<file path="config.mk">
export PLATFORM = asap7
export DESIGN_NAME = ras_ctrl
export DESIGN_NICKNAME = d
export VERILOG_FILES = /design/src/rtl/ras_ctrl_pkg.sv /design/src/rtl/ras_mem.sv /design/src/rtl/ras_ctrl.sv
export SDC_FILE = /design/constraint.sdc
export NUM_CORES = 1
export LEC_CHECK = 0
export BUFFER_PORTS_ARGS = -buffer_cell BUFx2_ASAP7_75t_R
export CORE_MARGIN = 1
export CORE_UTILIZATION = 45
export CORNER = WC
export DETAILED_ROUTE_END_ITERATION = 12
export SLEW_MARGIN = 20
export SYNTH_ARGS = -nofsm -noshare
export SYNTH_HDL_FRONTEND = slang
export SYNTH_SLANG_ARGS = --single-unit
</file>
<file path="constraint.sdc">
# times in ps, capacitances in fF
create_clock -name cpu_clk -period 1622 [get_ports cpu_clk]
set_input_delay 162.2 -clock cpu_clk [delete_from_list [all_inputs] [get_ports cpu_clk]]
set_output_delay 162.2 -clock cpu_clk [all_outputs]
set_load 0.5 [all_outputs]
</file>
<file path="src/rtl/ras_ctrl_pkg.sv">
// Shared definitions for the return-address-stack controller: address width and FSM states.
package ras_ctrl_pkg;

  localparam int unsigned ADDR_WIDTH = 32;

  typedef enum logic {
    RAS_RUN     = 1'b0,
    RAS_RESTORE = 1'b1
  } ras_state_e;

endpackage

</file>
<file path="src/rtl/ras_mem.sv">
// RAS storage: register array with one synchronous write port and one asynchronous read port.
module ras_mem
  import ras_ctrl_pkg::*;
#(
  parameter int unsigned ENTRY_NUM = 8,
  parameter int unsigned PTR_W     = $clog2(ENTRY_NUM)
) (
  input  logic                  cpu_clk,
  input  logic                  cpu_rstn,
  input  logic                  wen,
  input  logic [PTR_W-1:0]      waddr,
  input  logic [ADDR_WIDTH-1:0] wdata,
  input  logic [PTR_W-1:0]      raddr,
  output logic [ADDR_WIDTH-1:0] rdata
);

  logic [ADDR_WIDTH-1:0] mem_q [ENTRY_NUM];

  always_ff @(posedge cpu_clk or negedge cpu_rstn) begin
    if (!cpu_rstn) begin
      for (int i = 0; i < int'(ENTRY_NUM); i++) mem_q[i] <= '0;
    end else if (wen) begin
      mem_q[waddr] <= wdata;
    end
  end

  assign rdata = mem_q[raddr];

endmodule

</file>
<file path="src/rtl/ras_ctrl.sv">
// Return address stack controller: push/pop sequencing, single-level checkpoint and restore FSM.
module ras_ctrl
  import ras_ctrl_pkg::*;
#(
  parameter int unsigned ENTRY_NUM = 8,
  parameter int unsigned PTR_W     = $clog2(ENTRY_NUM)
) (
  input  logic                  cpu_clk,
  input  logic                  cpu_rstn,
  input  logic                  dec_valid,
  input  logic                  call_dec,
  input  logic                  ret_dec,
  input  logic [ADDR_WIDTH-1:0] pc_dec,
  input  logic                  chk_save,
  input  logic                  chk_release,
  input  logic                  mispredict,
  output logic [ADDR_WIDTH-1:0] ret_addr,
  output logic                  ret_valid,
  output logic                  stack_empty,
  output logic                  stack_full
);

  localparam int unsigned CNT_W = PTR_W + 1;

  ras_state_e            state_q, state_d;
  logic [PTR_W-1:0]      sp_q, sp_d;
  logic [CNT_W-1:0]      cnt_q, cnt_d;
  logic                  chk_valid_q, chk_valid_d;
  logic [PTR_W-1:0]      chk_sp_q, chk_sp_d;
  logic [CNT_W-1:0]      chk_cnt_q, chk_cnt_d;
  logic [ADDR_WIDTH-1:0] chk_top_q, chk_top_d;
  logic                  rst_wr_q, rst_wr_d;

  logic                  mem_wen;
  logic [PTR_W-1:0]      mem_waddr;
  logic [ADDR_WIDTH-1:0] mem_wdata;
  logic [ADDR_WIDTH-1:0] top_data;
  logic [PTR_W-1:0]      top;
  logic [ADDR_WIDTH-1:0] push_data;
  logic                  push, pop, save;
  logic                  is_empty, is_full;

  assign top       = sp_q - PTR_W'(1);
  assign push_data = pc_dec + ADDR_WIDTH'(4);
  assign is_empty  = (cnt_q == '0);
  assign is_full   = (cnt_q == CNT_W'(ENTRY_NUM));
  assign push      = dec_valid & call_dec;
  assign pop       = dec_valid & ret_dec;
  assign save      = dec_valid & chk_save;

  // Next-state, stack pointer/count, checkpoint and write-port mux.
  always_comb begin
    state_d     = state_q;
    sp_d        = sp_q;
    cnt_d       = cnt_q;
    chk_valid_d = chk_valid_q;
    chk_sp_d    = chk_sp_q;
    chk_cnt_d   = chk_cnt_q;
    chk_top_d   = chk_top_q;
    rst_wr_d    = 1'b0;
    mem_wen     = 1'b0;
    mem_waddr   = sp_q;
    mem_wdata   = push_data;

    if (state_q == RAS_RESTORE) begin
      state_d = RAS_RUN;
      if (rst_wr_q) begin
        mem_wen   = 1'b1;
        mem_waddr = chk_sp_q - PTR_W'(1);
        mem_wdata = chk_top_q;
      end
    end else if (mispredict) begin
      state_d     = RAS_RESTORE;
      chk_valid_d = 1'b0;
      if (chk_valid_q) begin
        sp_d     = chk_sp_q;
        cnt_d    = chk_cnt_q;
        rst_wr_d = 1'b1;
      end else begin
        sp_d  = '0;
        cnt_d = '0;
      end
    end else begin
      if (push && pop) begin
        // Co-routine jump: replace top in place, or behave as a push when empty.
        mem_wen = 1'b1;
        if (is_empty) begin
          sp_d  = sp_q + PTR_W'(1);
          cnt_d = CNT_W'(1);
        end else begin
          mem_waddr = top;
        end
      end else if (push) begin
        mem_wen = 1'b1;
        sp_d    = sp_q + PTR_W'(1);
        if (!is_full) cnt_d = cnt_q + CNT_W'(1);
      end else if (pop && !is_empty) begin
        sp_d  = top;
        cnt_d = cnt_q - CNT_W'(1);
      end

      if (chk_release) chk_valid_d = 1'b0;
      if (save) begin
        chk_valid_d = 1'b1;
        chk_sp_d    = sp_q;
        chk_cnt_d   = cnt_q;
        chk_top_d   = top_data;
      end
    end
  end

  always_ff @(posedge cpu_clk or negedge cpu_rstn) begin
    if (!cpu_rstn) begin
      state_q     <= RAS_RUN;
      sp_q        <= '0;
      cnt_q       <= '0;
      chk_valid_q <= 1'b0;
      chk_sp_q    <= '0;
      chk_cnt_q   <= '0;
      chk_top_q   <= '0;
      rst_wr_q    <= 1'b0;
    end else begin
      state_q     <= state_d;
      sp_q        <= sp_d;
      cnt_q       <= cnt_d;
      chk_valid_q <= chk_valid_d;
      chk_sp_q    <= chk_sp_d;
      chk_cnt_q   <= chk_cnt_d;
      chk_top_q   <= chk_top_d;
      rst_wr_q    <= rst_wr_d;
    end
  end

  ras_mem #(
    .ENTRY_NUM (ENTRY_NUM),
    .PTR_W     (PTR_W)
  ) u_mem (
    .cpu_clk  (cpu_clk),
    .cpu_rstn (cpu_rstn),
    .wen      (mem_wen),
    .waddr    (mem_waddr),
    .wdata    (mem_wdata),
    .raddr    (top),
    .rdata    (top_data)
  );

  assign ret_addr    = top_data;
  assign ret_valid   = (state_q == RAS_RUN) && !is_empty;
  assign stack_empty = is_empty;
  assign stack_full  = is_full;

endmodule

</file>
<file path="asap7_excerpts/config.mk">
# Excerpt of asap7/config.mk
# A value set with ?= is a default, which the design's own settings replace.
export DONT_USE_CELLS          = *x1p*_ASAP7* *xp*_ASAP7*
export DONT_USE_CELLS          += SDF* ICG*
export IO_PLACER_H             ?= M4
export IO_PLACER_V             ?= M5
export PLACE_DENSITY ?= 0.60
export MIN_ROUTING_LAYER       ?= M2
export MIN_CLK_ROUTING_LAYER   ?= M4
export MAX_ROUTING_LAYER       ?= M7
</file>
<file path="asap7_excerpts/tech.lef">
# Excerpt of asap7/lef/asap7_tech_1x_201209.lef
LAYER M2
  TYPE ROUTING ;
  DIRECTION HORIZONTAL ;
  WIDTH 0.018 ;
  PITCH 0.045 0.036 ;
END M2
LAYER M3
  TYPE ROUTING ;
  DIRECTION VERTICAL ;
  PITCH 0.036 ;
  WIDTH 0.018 ;
END M3
LAYER M4
  TYPE ROUTING ;
  DIRECTION HORIZONTAL ;
  PITCH 0.048 ;
  WIDTH 0.024 ;
END M4
LAYER M5
  TYPE ROUTING ;
  DIRECTION VERTICAL ;
  PITCH 0.048 ;
  WIDTH 0.024 ;
END M5
LAYER M6
  TYPE ROUTING ;
  DIRECTION HORIZONTAL ;
  PITCH 0.064 ;
  WIDTH 0.032 ;
END M6
LAYER M7
  TYPE ROUTING ;
  DIRECTION VERTICAL ;
  PITCH 0.064 ;
  WIDTH 0.032 ;
  TYPE ROUTING ;
  DIRECTION VERTICAL ;
END M7
# Excerpt of asap7/lef/asap7sc7p5t_28_R_1x_220121a.lef
SITE asap7sc7p5t
  CLASS CORE ;
  SIZE 0.054 BY 0.270 ;
END asap7sc7p5t
</file>
<file path="asap7_excerpts/setRC.tcl">
# Excerpt of asap7/setRC.tcl
# kohm/um and fF/um, for estimates until the routed wires are extracted.
set_layer_rc -layer M2 -resistance 4.62311E-02 -capacitance 1.84542E-01
set_layer_rc -layer M3 -resistance 3.63251E-02 -capacitance 1.53955E-01
set_layer_rc -layer M4 -resistance 2.03083E-02 -capacitance 1.89434E-01
set_layer_rc -layer M5 -resistance 1.93005E-02 -capacitance 1.71593E-01
set_layer_rc -layer M6 -resistance 1.18619E-02 -capacitance 1.76146E-01
set_layer_rc -layer M7 -resistance 1.25311E-02 -capacitance 1.47030E-01
set_wire_rc -signal -resistance 3.23151E-02 -capacitance 1.73323E-01
set_wire_rc -clock -resistance 5.13971E-02 -capacitance 1.44549E-01
</file>
<file path="asap7_excerpts/cells.lib">
/* An excerpt, not the whole library; the values are those that the flow read. Cells: for some kinds
   of gate, the type with the most instances after synthesis of the first run. Some cells of the
   worst setup path after synthesis of the first run are included. Delay tables are given for some
   arcs of that path, cut to the rows and columns near its slews and loads. Of an arc's conditions,
   only those that set its delay on the path are kept. All files have the units and conditions of
   the first. Other cells, attributes and tables are omitted. */
/* asap7/lib/NLDM/asap7sc7p5t_AO_RVT_SS_nldm_211120.lib.gz */
library (asap7sc7p5t_AO_RVT_SS_nldm_211120) {
  delay_model : table_lookup;
  capacitive_load_unit (1,ff);
  leakage_power_unit : "1pW";
  time_unit : "1ps";
  voltage_unit : "1V";
  nom_temperature : 100;
  nom_voltage : 0.63;
  operating_conditions (PVT_0P63V_100C) {
    process : 1;
    temperature : 100;
    voltage : 0.63;
  }
  lu_table_template (delay_template_7x7_x1) {
    variable_1 : input_net_transition;
    variable_2 : total_output_net_capacitance;
  }
  cell (AO21x1_ASAP7_75t_R) {
    area : 0.08748;
    pin (Y) {
      direction : output;
      function : "(A1 * A2) + (B)";
      timing () {
        related_pin : "B";
        timing_sense : positive_unate;
        timing_type : combinational;
        when : "(!A1 * A2)";
        cell_fall (delay_template_7x7_x1) {
          index_1 ("10, 20, 40, 80");
          index_2 ("1.44, 2.88");
          values ( \
            "37.1781, 45.1118", \
            "39.5338, 47.4676", \
            "44.2429, 52.202", \
            "51.3717, 59.6695" \
          );
        }
      }
    }
    pin (A1) {
      direction : input;
      capacitance : 0.514506;
      rise_capacitance : 0.514506;
      fall_capacitance : 0.50706;
    }
    pin (A2) {
      direction : input;
      capacitance : 0.528252;
      rise_capacitance : 0.528014;
      fall_capacitance : 0.528252;
    }
    pin (B) {
      direction : input;
      capacitance : 0.529141;
      rise_capacitance : 0.525341;
      fall_capacitance : 0.529141;
    }
  }
}
/* asap7/lib/NLDM/asap7sc7p5t_INVBUF_RVT_SS_nldm_220122.lib.gz */
library (asap7sc7p5t_INVBUF_RVT_SS_nldm_211120) {
  lu_table_template (delay_template_7x7_x1) {
    variable_1 : input_net_transition;
    variable_2 : total_output_net_capacitance;
  }
  cell (BUFx2_ASAP7_75t_R) {
    area : 0.0729;
    pin (Y) {
      direction : output;
      function : "A";
      timing () {
        related_pin : "A";
        timing_sense : positive_unate;
        timing_type : combinational;
        cell_fall (delay_template_7x7_x1) {
          index_1 ("20, 40");
          index_2 ("2.88, 5.76, 11.52");
          values ( \
            "37.607, 45.5072, 60.0092", \
            "44.6455, 52.5143, 66.8659" \
          );
        }
      }
    }
    pin (A) {
      direction : input;
      capacitance : 0.5065;
      rise_capacitance : 0.5065;
      fall_capacitance : 0.506375;
    }
  }
}
/* asap7/lib/NLDM/asap7sc7p5t_OA_RVT_SS_nldm_211120.lib.gz */
library (asap7sc7p5t_OA_RVT_SS_nldm_211120) {
  lu_table_template (delay_template_7x7_x1) {
    variable_1 : input_net_transition;
    variable_2 : total_output_net_capacitance;
  }
  cell (OAI21x1_ASAP7_75t_R) {
    area : 0.11664;
    leakage_power () {
      value : 1909.21;
    }
    pin (Y) {
      direction : output;
      function : "(!A1 * !A2) + (!B)";
      timing () {
        related_pin : "B";
        timing_sense : negative_unate;
        timing_type : combinational;
        when : "(!A1 * A2)";
        cell_rise (delay_template_7x7_x1) {
          index_1 ("20, 40, 80");
          index_2 ("0.72, 1.44");
          values ( \
            "13.127, 16.0985", \
            "17.3281, 21.4782", \
            "22.5273, 28.4069" \
          );
        }
      }
    }
    pin (A1) {
      direction : input;
      capacitance : 1.02824;
      rise_capacitance : 1.02824;
      fall_capacitance : 1.01848;
    }
    pin (A2) {
      direction : input;
      capacitance : 0.874367;
      rise_capacitance : 0.874367;
      fall_capacitance : 0.872499;
    }
    pin (B) {
      direction : input;
      capacitance : 1.16756;
      rise_capacitance : 1.16664;
      fall_capacitance : 1.16756;
    }
  }
}
/* asap7/lib/NLDM/asap7sc7p5t_SEQ_RVT_SS_nldm_220123.lib */
library (asap7sc7p5t_SEQ_RVT_SS_nldm_220123) {
  cell (DFFASRHQNx1_ASAP7_75t_R) {
    area : 0.37908;
    leakage_power () {
      value : 4004.39;
    }
    pin (QN) {
      direction : output;
      function : "IQN";
    }
    pin (CLK) {
      direction : input;
      capacitance : 0.433982;
      rise_capacitance : 0.433982;
      fall_capacitance : 0.433396;
    }
    pin (D) {
      direction : input;
      capacitance : 0.527811;
      rise_capacitance : 0.527811;
      fall_capacitance : 0.521693;
    }
    pin (RESETN) {
      direction : input;
      capacitance : 0.704025;
      rise_capacitance : 0.704025;
      fall_capacitance : 0.701066;
    }
    pin (SETN) {
      direction : input;
      capacitance : 1.02641;
      rise_capacitance : 1.02641;
      fall_capacitance : 1.0259;
    }
    ff (IQN,IQNN) {
      clear : "!SETN";
      clocked_on : "CLK";
      next_state : "!D";
      preset : "!RESETN";
    }
  }
}
/* asap7/lib/NLDM/asap7sc7p5t_SIMPLE_RVT_SS_nldm_211120.lib.gz */
library (asap7sc7p5t_SIMPLE_RVT_SS_nldm_211120) {
  lu_table_template (delay_template_7x7_x1) {
    variable_1 : input_net_transition;
    variable_2 : total_output_net_capacitance;
  }
  cell (AND2x4_ASAP7_75t_R) {
    area : 0.1458;
    pin (Y) {
      direction : output;
      function : "(A * B)";
      timing () {
        related_pin : "A";
        timing_sense : positive_unate;
        timing_type : combinational;
        cell_rise (delay_template_7x7_x1) {
          index_1 ("5, 10");
          index_2 ("2.88, 5.76");
          values ( \
            "27.3919, 33.0228", \
            "28.8074, 34.4233" \
          );
        }
      }
    }
    pin (A) {
      direction : input;
      capacitance : 0.952813;
      rise_capacitance : 0.952813;
      fall_capacitance : 0.933266;
    }
    pin (B) {
      direction : input;
      capacitance : 0.914873;
      rise_capacitance : 0.914334;
      fall_capacitance : 0.914873;
    }
  }
  cell (OR3x1_ASAP7_75t_R) {
    area : 0.08748;
    leakage_power () {
      value : 1201.74;
    }
    pin (Y) {
      direction : output;
      function : "(A) + (B) + (C)";
      timing () {
        related_pin : "C";
        timing_sense : positive_unate;
        timing_type : combinational;
        cell_fall (delay_template_7x7_x1) {
          index_1 ("20, 40");
          index_2 ("0.72, 1.44");
          values ( \
            "46.2898, 51.8108", \
            "49.9615, 55.4759" \
          );
        }
      }
    }
    pin (A) {
      direction : input;
      capacitance : 0.549179;
      rise_capacitance : 0.549179;
      fall_capacitance : 0.548439;
    }
    pin (B) {
      direction : input;
      capacitance : 0.510903;
      rise_capacitance : 0.504309;
      fall_capacitance : 0.510903;
    }
    pin (C) {
      direction : input;
      capacitance : 0.511424;
      rise_capacitance : 0.50249;
      fall_capacitance : 0.511424;
    }
  }
}
</file>
# [The excerpt's cells in the synthesized netlist of the first run]
[synth_cells_by_type] cell="DFFASRHQNx1" count=305 total_area_um2=115.619
[synth_cells_by_type] cell="OR3x1" count=229 total_area_um2=20.033
[synth_cells_by_type] cell="OAI21x1" count=175 total_area_um2=20.412
[synth_cells_by_type] cell="AO21x1" count=139 total_area_um2=12.160
[synth_cells_by_type] cell="BUFx2" count=134 total_area_um2=9.769
[synth_cells_by_type] cell="AND2x4" count=1 total_area_um2=0.146
[synth_cells_by_type] cell="other types (36)" count=692 total_area_um2=74.329
[synth_cells_by_type] cell="total" count=1675 total_area_um2=252.467

# [Slew, load and delay along the worst setup path after synthesis of the first run]
# No wires, ideal clock.
[synth_path_start] kind="input -> register" port_arrival_ps=162.2
[synth_path_arcs] cell="AND2x4" arc="A->Y" edge_in_out="rise->rise" in_slew_ps=0.0 load_cap_fF=5.57 cell_delay_ps=31.2 out_arrival_ps=193.4
[synth_path_arcs] cell="INVx3" arc="A->Y" edge_in_out="rise->fall" in_slew_ps=27.3 load_cap_fF=4.64 cell_delay_ps=19.7 out_arrival_ps=213.1
[synth_path_arcs] cell="OR5x1" arc="D->Y" edge_in_out="fall->fall" in_slew_ps=21.4 load_cap_fF=0.37 cell_delay_ps=69.4 out_arrival_ps=282.5
[synth_path_arcs] cell="OA211x2" arc="C->Y" edge_in_out="fall->fall" in_slew_ps=22.3 load_cap_fF=1.07 cell_delay_ps=59.5 out_arrival_ps=342.0
[synth_path_arcs] cell="AO21x1" arc="B->Y" edge_in_out="fall->fall" in_slew_ps=22.6 load_cap_fF=2.05 cell_delay_ps=43.5 out_arrival_ps=385.5
[synth_path_arcs] cell="BUFx3" arc="A->Y" edge_in_out="fall->fall" in_slew_ps=27.9 load_cap_fF=6.63 cell_delay_ps=43.4 out_arrival_ps=428.9
[synth_path_arcs] cell="BUFx2" arc="A->Y" edge_in_out="fall->fall" in_slew_ps=29.3 load_cap_fF=5.11 cell_delay_ps=47.0 out_arrival_ps=475.9
[synth_path_arcs] cell="OR3x1" arc="C->Y" edge_in_out="fall->fall" in_slew_ps=32.6 load_cap_fF=1.17 cell_delay_ps=52.0 out_arrival_ps=527.9
[synth_path_arcs] cell="OAI21x1" arc="B->Y" edge_in_out="fall->rise" in_slew_ps=23.7 load_cap_fF=0.53 cell_delay_ps=13.1 out_arrival_ps=540.9
[synth_path_end] arrival_ps=540.9 required_time_ps=1583.5 setup_slack_ps=1042.6

==> flow_summary_export.csv, run 1 <==
group,metric,value,unit
synth,synth_area_leaders,"DFFASRHQNx1, OAI21x1, OR3x1",
global_routing,grt_pass1_wl,9440,um
timing,finalCritPeriodShare,0.586,
global_routing,grt_pass1_vias,16000,
cts,hold_buffers,0,
synth,synthArstFlopShare,1.00,
drt,ant_nets,0,
timing,setup_viol,0,
run,drv_cap,0,
drt,dr.pass1.iters,4,
run_status,status,"complete, no violations",
setup_path,cp.arrival,1049,ps
synth,synth-main-ff-cell,"DFFASRHQNx1",
power_and_ir_drop,power_frac_seq,0.444,
final_layout,antenna_cells,0,
final_layout,layout-drive-gt1-share,0.233,
global_routing,grt-ovfl-total,0,
timing,finalClockSkew,12.5,ps
drt,drt_iter0_drc,562,
cts,cts_root_buffer,"BUFx8",
drt,totalWireLength,6230,um
timing,timing.setup.tns,0,ps
power_and_ir_drop,cellLeakagePower,2610,nW
synth,synth.most_common_cell,"DFFASRHQNx1",
cts,clk_pin_slew,23,ps
drt,vias_per_cell,8.49,
global_routing,track_usage,0.111,
placement,gp_congestion,0.558,
power_and_ir_drop,p_clk_frac,0.178,
timing,period_minus_slack,951,ps
timing,holdWs,49.4,ps
synth,yosysUniqueCellTypes,42,
power_and_ir_drop,peakVddDrop,1.07,mV
setup_path,start_kind,"register",
cts,cts.htree.levels,1,
synth,yosysSeqAreaShare,0.458,
cts,cts_sinks,305,
cts,cts_tree,"built",
die,num_io_pins,75,
global_routing,grt_max_degree,88,
power_and_ir_drop,p_sw,0.272,mW
power_and_ir_drop,power_frac_comb,0.378,
die,core_area,556,sq um
timing,hold_violations,0,
final_layout,layout.nets,1999,
cts,max-clock-path-buffers,3,
synth,synth-seq-cells,305,
final_layout,syn_to_final_growth,9.33,%
placement,portBuffers,74,
cts,cts_setup_buffers,0,
setup_path,path_max_fanout,44,
setup_path,end_kind,"register",
timing,relSlewSlack,0.233,
power_and_ir_drop,total_power,0.820,mW
drt,post-route-drc-count,0,
die,rows,87,
setup_path,worst_ep_required_time,1720,ps
synth,ys_warn_count,1,
synth,syn_inst,1675,
setup_path,path_class,"reg -> reg",
timing,grt_setup_unrepaired,"false",
power_and_ir_drop,switching_share,0.332,
worst_hold_path,hold_class,"in -> async",
drt,wire_per_inst,2.91,um
synth,yosysTopAreaCell,"DFFASRHQNx1",
synth,yosysTopAreaCellShare,0.458,
synth,syn_area_per_cell,0.151,sq um
cts,post_cts_resized,0,
cts,clk_latency,130,ps
drt,vias,18200,
synth,synth_commonest_cells,"DFFASRHQNx1, OR3x1, OAI21x1, AO21x1, BUFx2",
final_layout,fillerInstances,2873,
timing,final-max-slew-violation-count,0,
cts,cts_buffers,20,
die,fp.dieH,25.7,um
timing,timing.fmax,1.05,GHz
timing,worstMarginPinSlew,246,ps
final_layout,final_core_util,0.497,
placement,dp.final_hpwl,3790,um
die,die_x,25.7,um
die,dieArea,660,sq um
die,initial_utilization,0.454,
power_and_ir_drop,internal-power,0.545,mW
synth,mappedNetlistArea,252,sq um
power_and_ir_drop,power_density,2970,mW/mm^2
## stage by stage
| step | cell area (sq um) | std cells | setup slack [ps] |
|---|---|---|---|
| CTS | 274 | 2139 | 674 |
| floorplan | 266 | 1979 | 1043 |
| finish | 276 | 2145 | 671 |
| global route | 276 | 2145 | 647 |
| global placement | 266 | 2100 | 691 |
| detailed placement | 266 | 2104 | 692 |
## per-layer routing
layer	vias to the layer above	track usage	wire, um
M4	92	0.0199	584
M3	1127	0.230	3120
M2	10800	0.278	2430
M1	6217	-	-
M7	-	0	0
M6	0	0	0
M5	0	0.0134	100
## flip-flops by register name (all words and copies together), names as in the netlist
name and flops:
rst_wr_q 1, chk_cnt_q 4, chk_top_q 32, chk_sp_q 3, chk_valid_q 1, state_q 1
u_mem.mem_q 256, sp_q 3, cnt_q 4
## area by class of cell
cell class / count / area [sq um] / area share
clock buffer: 33 / 8.21 / 0.0297
clock inverter: 2 / 0.175 / 0.000634
inverter: 43 / 2.00 / 0.00724
multi-input combinational: 1163 / 121 / 0.438
sequential: 305 / 116 / 0.419
tap: 174 / 5.07 / 0.0184
tie: 305 / 13.3 / 0.0483
timing repair buffer: 120 / 10.8 / 0.0391
## cell families after synthesis
kind of cell | count (synthesis) | share of synthesized area
DFF | 305 | 0.458
adders and majority gates | 1 | 0.000809
and+or+nand+nor | 562 | 0.200
xor gates and xnor gates | 28 | 0.0178
other | 1 | 0.000173
AOI/OAI and AO/OA | 572 | 0.260
buffers and inverters | 206 | 0.0636
## critical path, stage by stage (launching register included)
cell,delay (ps)
DFFASRHQNx1,98
BUFx5,82
BUFx2,146
NAND2x1,29
OR5x1,76
OA211x2,62
OR3x2,88
NOR2x1,105
BUFx2,144
AO21x1,51
## cells in the final DEF, fill, tap and decap left out, types with 3 or more instances in the layout
cell type and n:
OAI21x1 175, BUFx2 98, XNOR2x2 24, NAND2x1 34, TIEHIx1 305, INVx1 39
AOI21x1 117, AND5x1 6, OA211x2 42, XOR2x2 3, OA21x2 48, OA222x2 29
BUFx16f 20, DFFASRHQNx1 305, BUFx10 6, AND4x1 19, BUFx5 8, OR2x2 5
AO21x1 137, OR4x1 10, AND3x1 74, BUFx4f 3, OR3x1 229, BUFx6f 4
NOR2x1 41, INVx3 3, BUFx8 9, AO31x2 14, NAND3x1 4, AND2x2 128
BUFx3 3, OR5x1 6
## power groups by stage
| stage | clock network (mW) | logic (mW) | registers (mW) |
|---|---|---|---|
| 3_5_place_dp | 0 | 0.307 | 0.367 |
| 4_1_cts | 0.147 | 0.308 | 0.364 |
| 3_3_place_gp | 0 | 0.305 | 0.366 |
| 6_report | 0.146 | 0.311 | 0.364 |
| 2_1_floorplan | 0 | 0.260 | 0.358 |
| 5_1_grt | 0.152 | 0.327 | 0.369 |
## path summary, 6_finish.rpt
path                                                    from                      endpoint  slack, ps  cells after the start
worst max register to register           sp_q[0]$_DFFE_PN0P_  u_mem.mem_q[223]$_DFFE_PN0P_        671                      9
min in group cpu_clk                             chk_release       chk_valid_q$_DFFE_PN0P_         74                      3
worst max-delay path                     sp_q[0]$_DFFE_PN0P_  u_mem.mem_q[223]$_DFFE_PN0P_        671                      9
max in group asynchronous                           cpu_rstn   u_mem.mem_q[26]$_DFFE_PN0P_       1194                      3
worst min register to register  u_mem.mem_q[106]$_DFFE_PN0P_  u_mem.mem_q[106]$_DFFE_PN0P_         79                      1
worst min-delay path                                cpu_rstn      chk_top_q[8]$_DFFE_PN0P_         49                      1
Note: power is estimated with default switching activity, not from simulation.
==> run 2: changes to the inputs <==
--- a/config.mk
+++ b/config.mk
@@ -10,6 +10,7 @@
 export CORE_UTILIZATION = 45
 export CORNER = WC
 export DETAILED_ROUTE_END_ITERATION = 12
+export PLACE_DENSITY = 0.66
 export SLEW_MARGIN = 20
 export SYNTH_ARGS = -nofsm -noshare
 export SYNTH_HDL_FRONTEND = slang
==> constraint.sdc (replaced) <==
# times in ps, capacitances in fF
create_clock -name cpu_clk -period 862 [get_ports cpu_clk]
set_input_delay 86.2 -clock cpu_clk [delete_from_list [all_inputs] [get_ports cpu_clk]]
set_output_delay 86.2 -clock cpu_clk [all_outputs]
set_load 0.5 [all_outputs]
==> flow_summary_export.csv, run 2 (same netlist as run 1, synthesis figures left out) <==
group,metric,value,unit
run_status,status,"complete, but fails checks",
run_status,violations,"hold timing",
drt,vias_per_cell,8.53,
drt,totalWireLength,6270,um
cts,hold_buffers,2,
setup_path,cp.arrival,701,ps
cts,cts_sinks,305,
cts,post_cts_resized,0,
drt,post-route-drc-count,0,
setup_path,timing.rr.end,"u_mem.mem_q[216]$_DFFE_PN0P_",
timing,hold_violations,1,
die,fp.dieH,25.7,um
final_layout,layout-drive-gt1-share,0.241,
drt,dr.pass1.iters,4,
global_routing,grt_pass1_wl,9550,um
timing,timing.setup.tns,0,ps
timing,holdWs,-0.981,ps
final_layout,reg_top3,"u_mem.mem_q x256, chk_top_q x32",
global_routing,track_usage,0.112,
drt,vias,18500,
final_layout,regMostFlops,"u_mem.mem_q",
drt,ant_nets,0,
setup_path,worstPathCellList,"BUFx6f, NAND2x1, BUFx2, XNOR2x2, OR3x1, OA21x2, BUFx2",
timing,relSlewSlack,0.206,
die,dieArea,660,sq um
timing,setup_viol,0,
setup_path,cpPeakStageDelay,136,ps
timing,grt_setup_unrepaired,"false",
setup_path,worst_ep_required_time,776,ps
final_layout,layout.nets,2019,
timing,timing.fmax,1.27,GHz
cts,cts_root_buffer,"BUFx8",
setup_path,path_class,"reg -> out",
cts,cts_buffers,20,
placement,dp.cells,2119,
timing,finalClockSkew,13.0,ps
cts,cts_setup_buffers,0,
die,initial_utilization,0.454,
power_and_ir_drop,cellLeakagePower,2630,nW
timing,worstMarginPinSlew,254,ps
setup_path,slowest_stage,"BUFx2",
placement,gp_congestion,0.580,
cts,max-clock-path-buffers,3,
timing,final-max-slew-violation-count,0,
setup_path,start_kind,"register",
drt,wire_per_inst,2.90,um
timing,period_minus_slack,787,ps
setup_path,cpMostUsedCell,"BUFx2",
final_layout,stdcell_area,278,sq um
cts,clk_latency,131,ps
timing,finalCritPeriodShare,0.913,
cts,cts_tree,"built",
placement,place_area,267,sq um
setup_path,path_max_fanout,33,
final_layout,layout_common_cells,"DFFASRHQNx1, TIEHIx1, OR3x1, OAI21x1, AO21x1",
power_and_ir_drop,power_density,5550,mW/mm^2
global_routing,grt_pass1_vias,16400,
die,num_io_pins,75,
global_routing,grt_max_degree,98,
die,core_area,556,sq um
final_layout,final_core_util,0.500,
placement,portBuffers,74,
run,drv_cap,0,
final_layout,fin_cells,2166,
die,rows,87,
setup_path,r2r_slack,165,ps
global_routing,grt-ovfl-total,0,
die,die_x,25.7,um
final_layout,largest_reg_flops,256,
power_and_ir_drop,peakVddDrop,1.82,mV
setup_path,crit_buf_inv,3,
setup_path,timing.rr.start,"cnt_q[2]$_DFFE_PN0P_",
setup_path,r2r_cells,8,
placement,dp.final_hpwl,3850,um
final_layout,syn_to_final_growth,9.97,%
setup_path,critPathTopFamily,"buffers and inverters",
cts,cts.htree.levels,1,
drt,drt_iter0_drc,361,
setup_path,end_kind,"output pin",
final_layout,antenna_cells,0,
cts,clk_pin_slew,25,ps
worst_hold_path,hold_class,"in -> async",
[run 2: cell count changes in the layout (fill, tap and decap cells not counted), moves of 2 or more]
cell and change:
BUFx10 -4, BUFx2 +17, BUFx3 +10, BUFx4f -3
BUFx5 -5, BUFx6f +4, BUFx8 -3, INVx4 +2
[run 2: metrics by stage]
stage | hold WS, ps | total power [mW] | setup slack (ps)
after detailed placement | 80.5 | 1.27 | 185
after global placement | 79.5 | 1.26 | 191
after global routing | 2.78 | 1.59 | 58.1
after CTS | 3.31 | 1.53 | 83.4
final | -0.981 | 1.54 | 75.2
after floorplan | 58.0 | 1.16 | 301
[run 2: layer usage]
| layer | wire [um] | up-vias | GRT usage | part of all wire |
|---|---|---|---|---|
| M6 | 0 | 0 | 0 | 0 |
| M4 | 743 | 83 | 0.0174 | 0.12 |
| M2 | 2280 | 10700 | 0.278 | 0.36 |
| M5 | 91 | 0 | 0.0149 | 0.015 |
| M7 | 0 | - | 0 | 0 |
| M1 | - | 6258 | - | - |
| M3 | 3160 | 1428 | 0.236 | 0.50 |
[run 2: final cells by class]
cell class | count | area [sq um]
clock buffers | 30 | 7.29
well taps | 174 | 5.07
repair buffers | 140 | 12.4
tie cells | 305 | 13.3
clock inverters | 6 | 1.11
fillers | 2830 | 278
flip-flops and latches | 305 | 116
multi-input cells | 1163 | 121
inverters | 43 | 2.00
[run 2: power by group]
group | switching (mW) | internal [mW]
clock network | 0.125 | 0.141
registers | 0.115 | 0.570
logic | 0.283 | 0.305
[run 2: worst max-delay path by stage]
stage                               startpoint                      endpoint  slack, ps  cells after the start
after global routing       sp_q[1]$_DFFE_PN0P_                   ret_addr[0]         58                      7
after CTS                  sp_q[1]$_DFFE_PN0P_                   ret_addr[0]         83                      7
after global placement    cnt_q[2]$_DFFE_PN0P_  u_mem.mem_q[195]$_DFFE_PN0P_        191                      8
final                      sp_q[1]$_DFFE_PN0P_                   ret_addr[0]         75                      7
after detailed placement  cnt_q[2]$_DFFE_PN0P_  u_mem.mem_q[217]$_DFFE_PN0P_        185                      8
after floorplan           cnt_q[2]$_DFFE_PN0P_   u_mem.mem_q[66]$_DFFE_PN0P_        301                      9
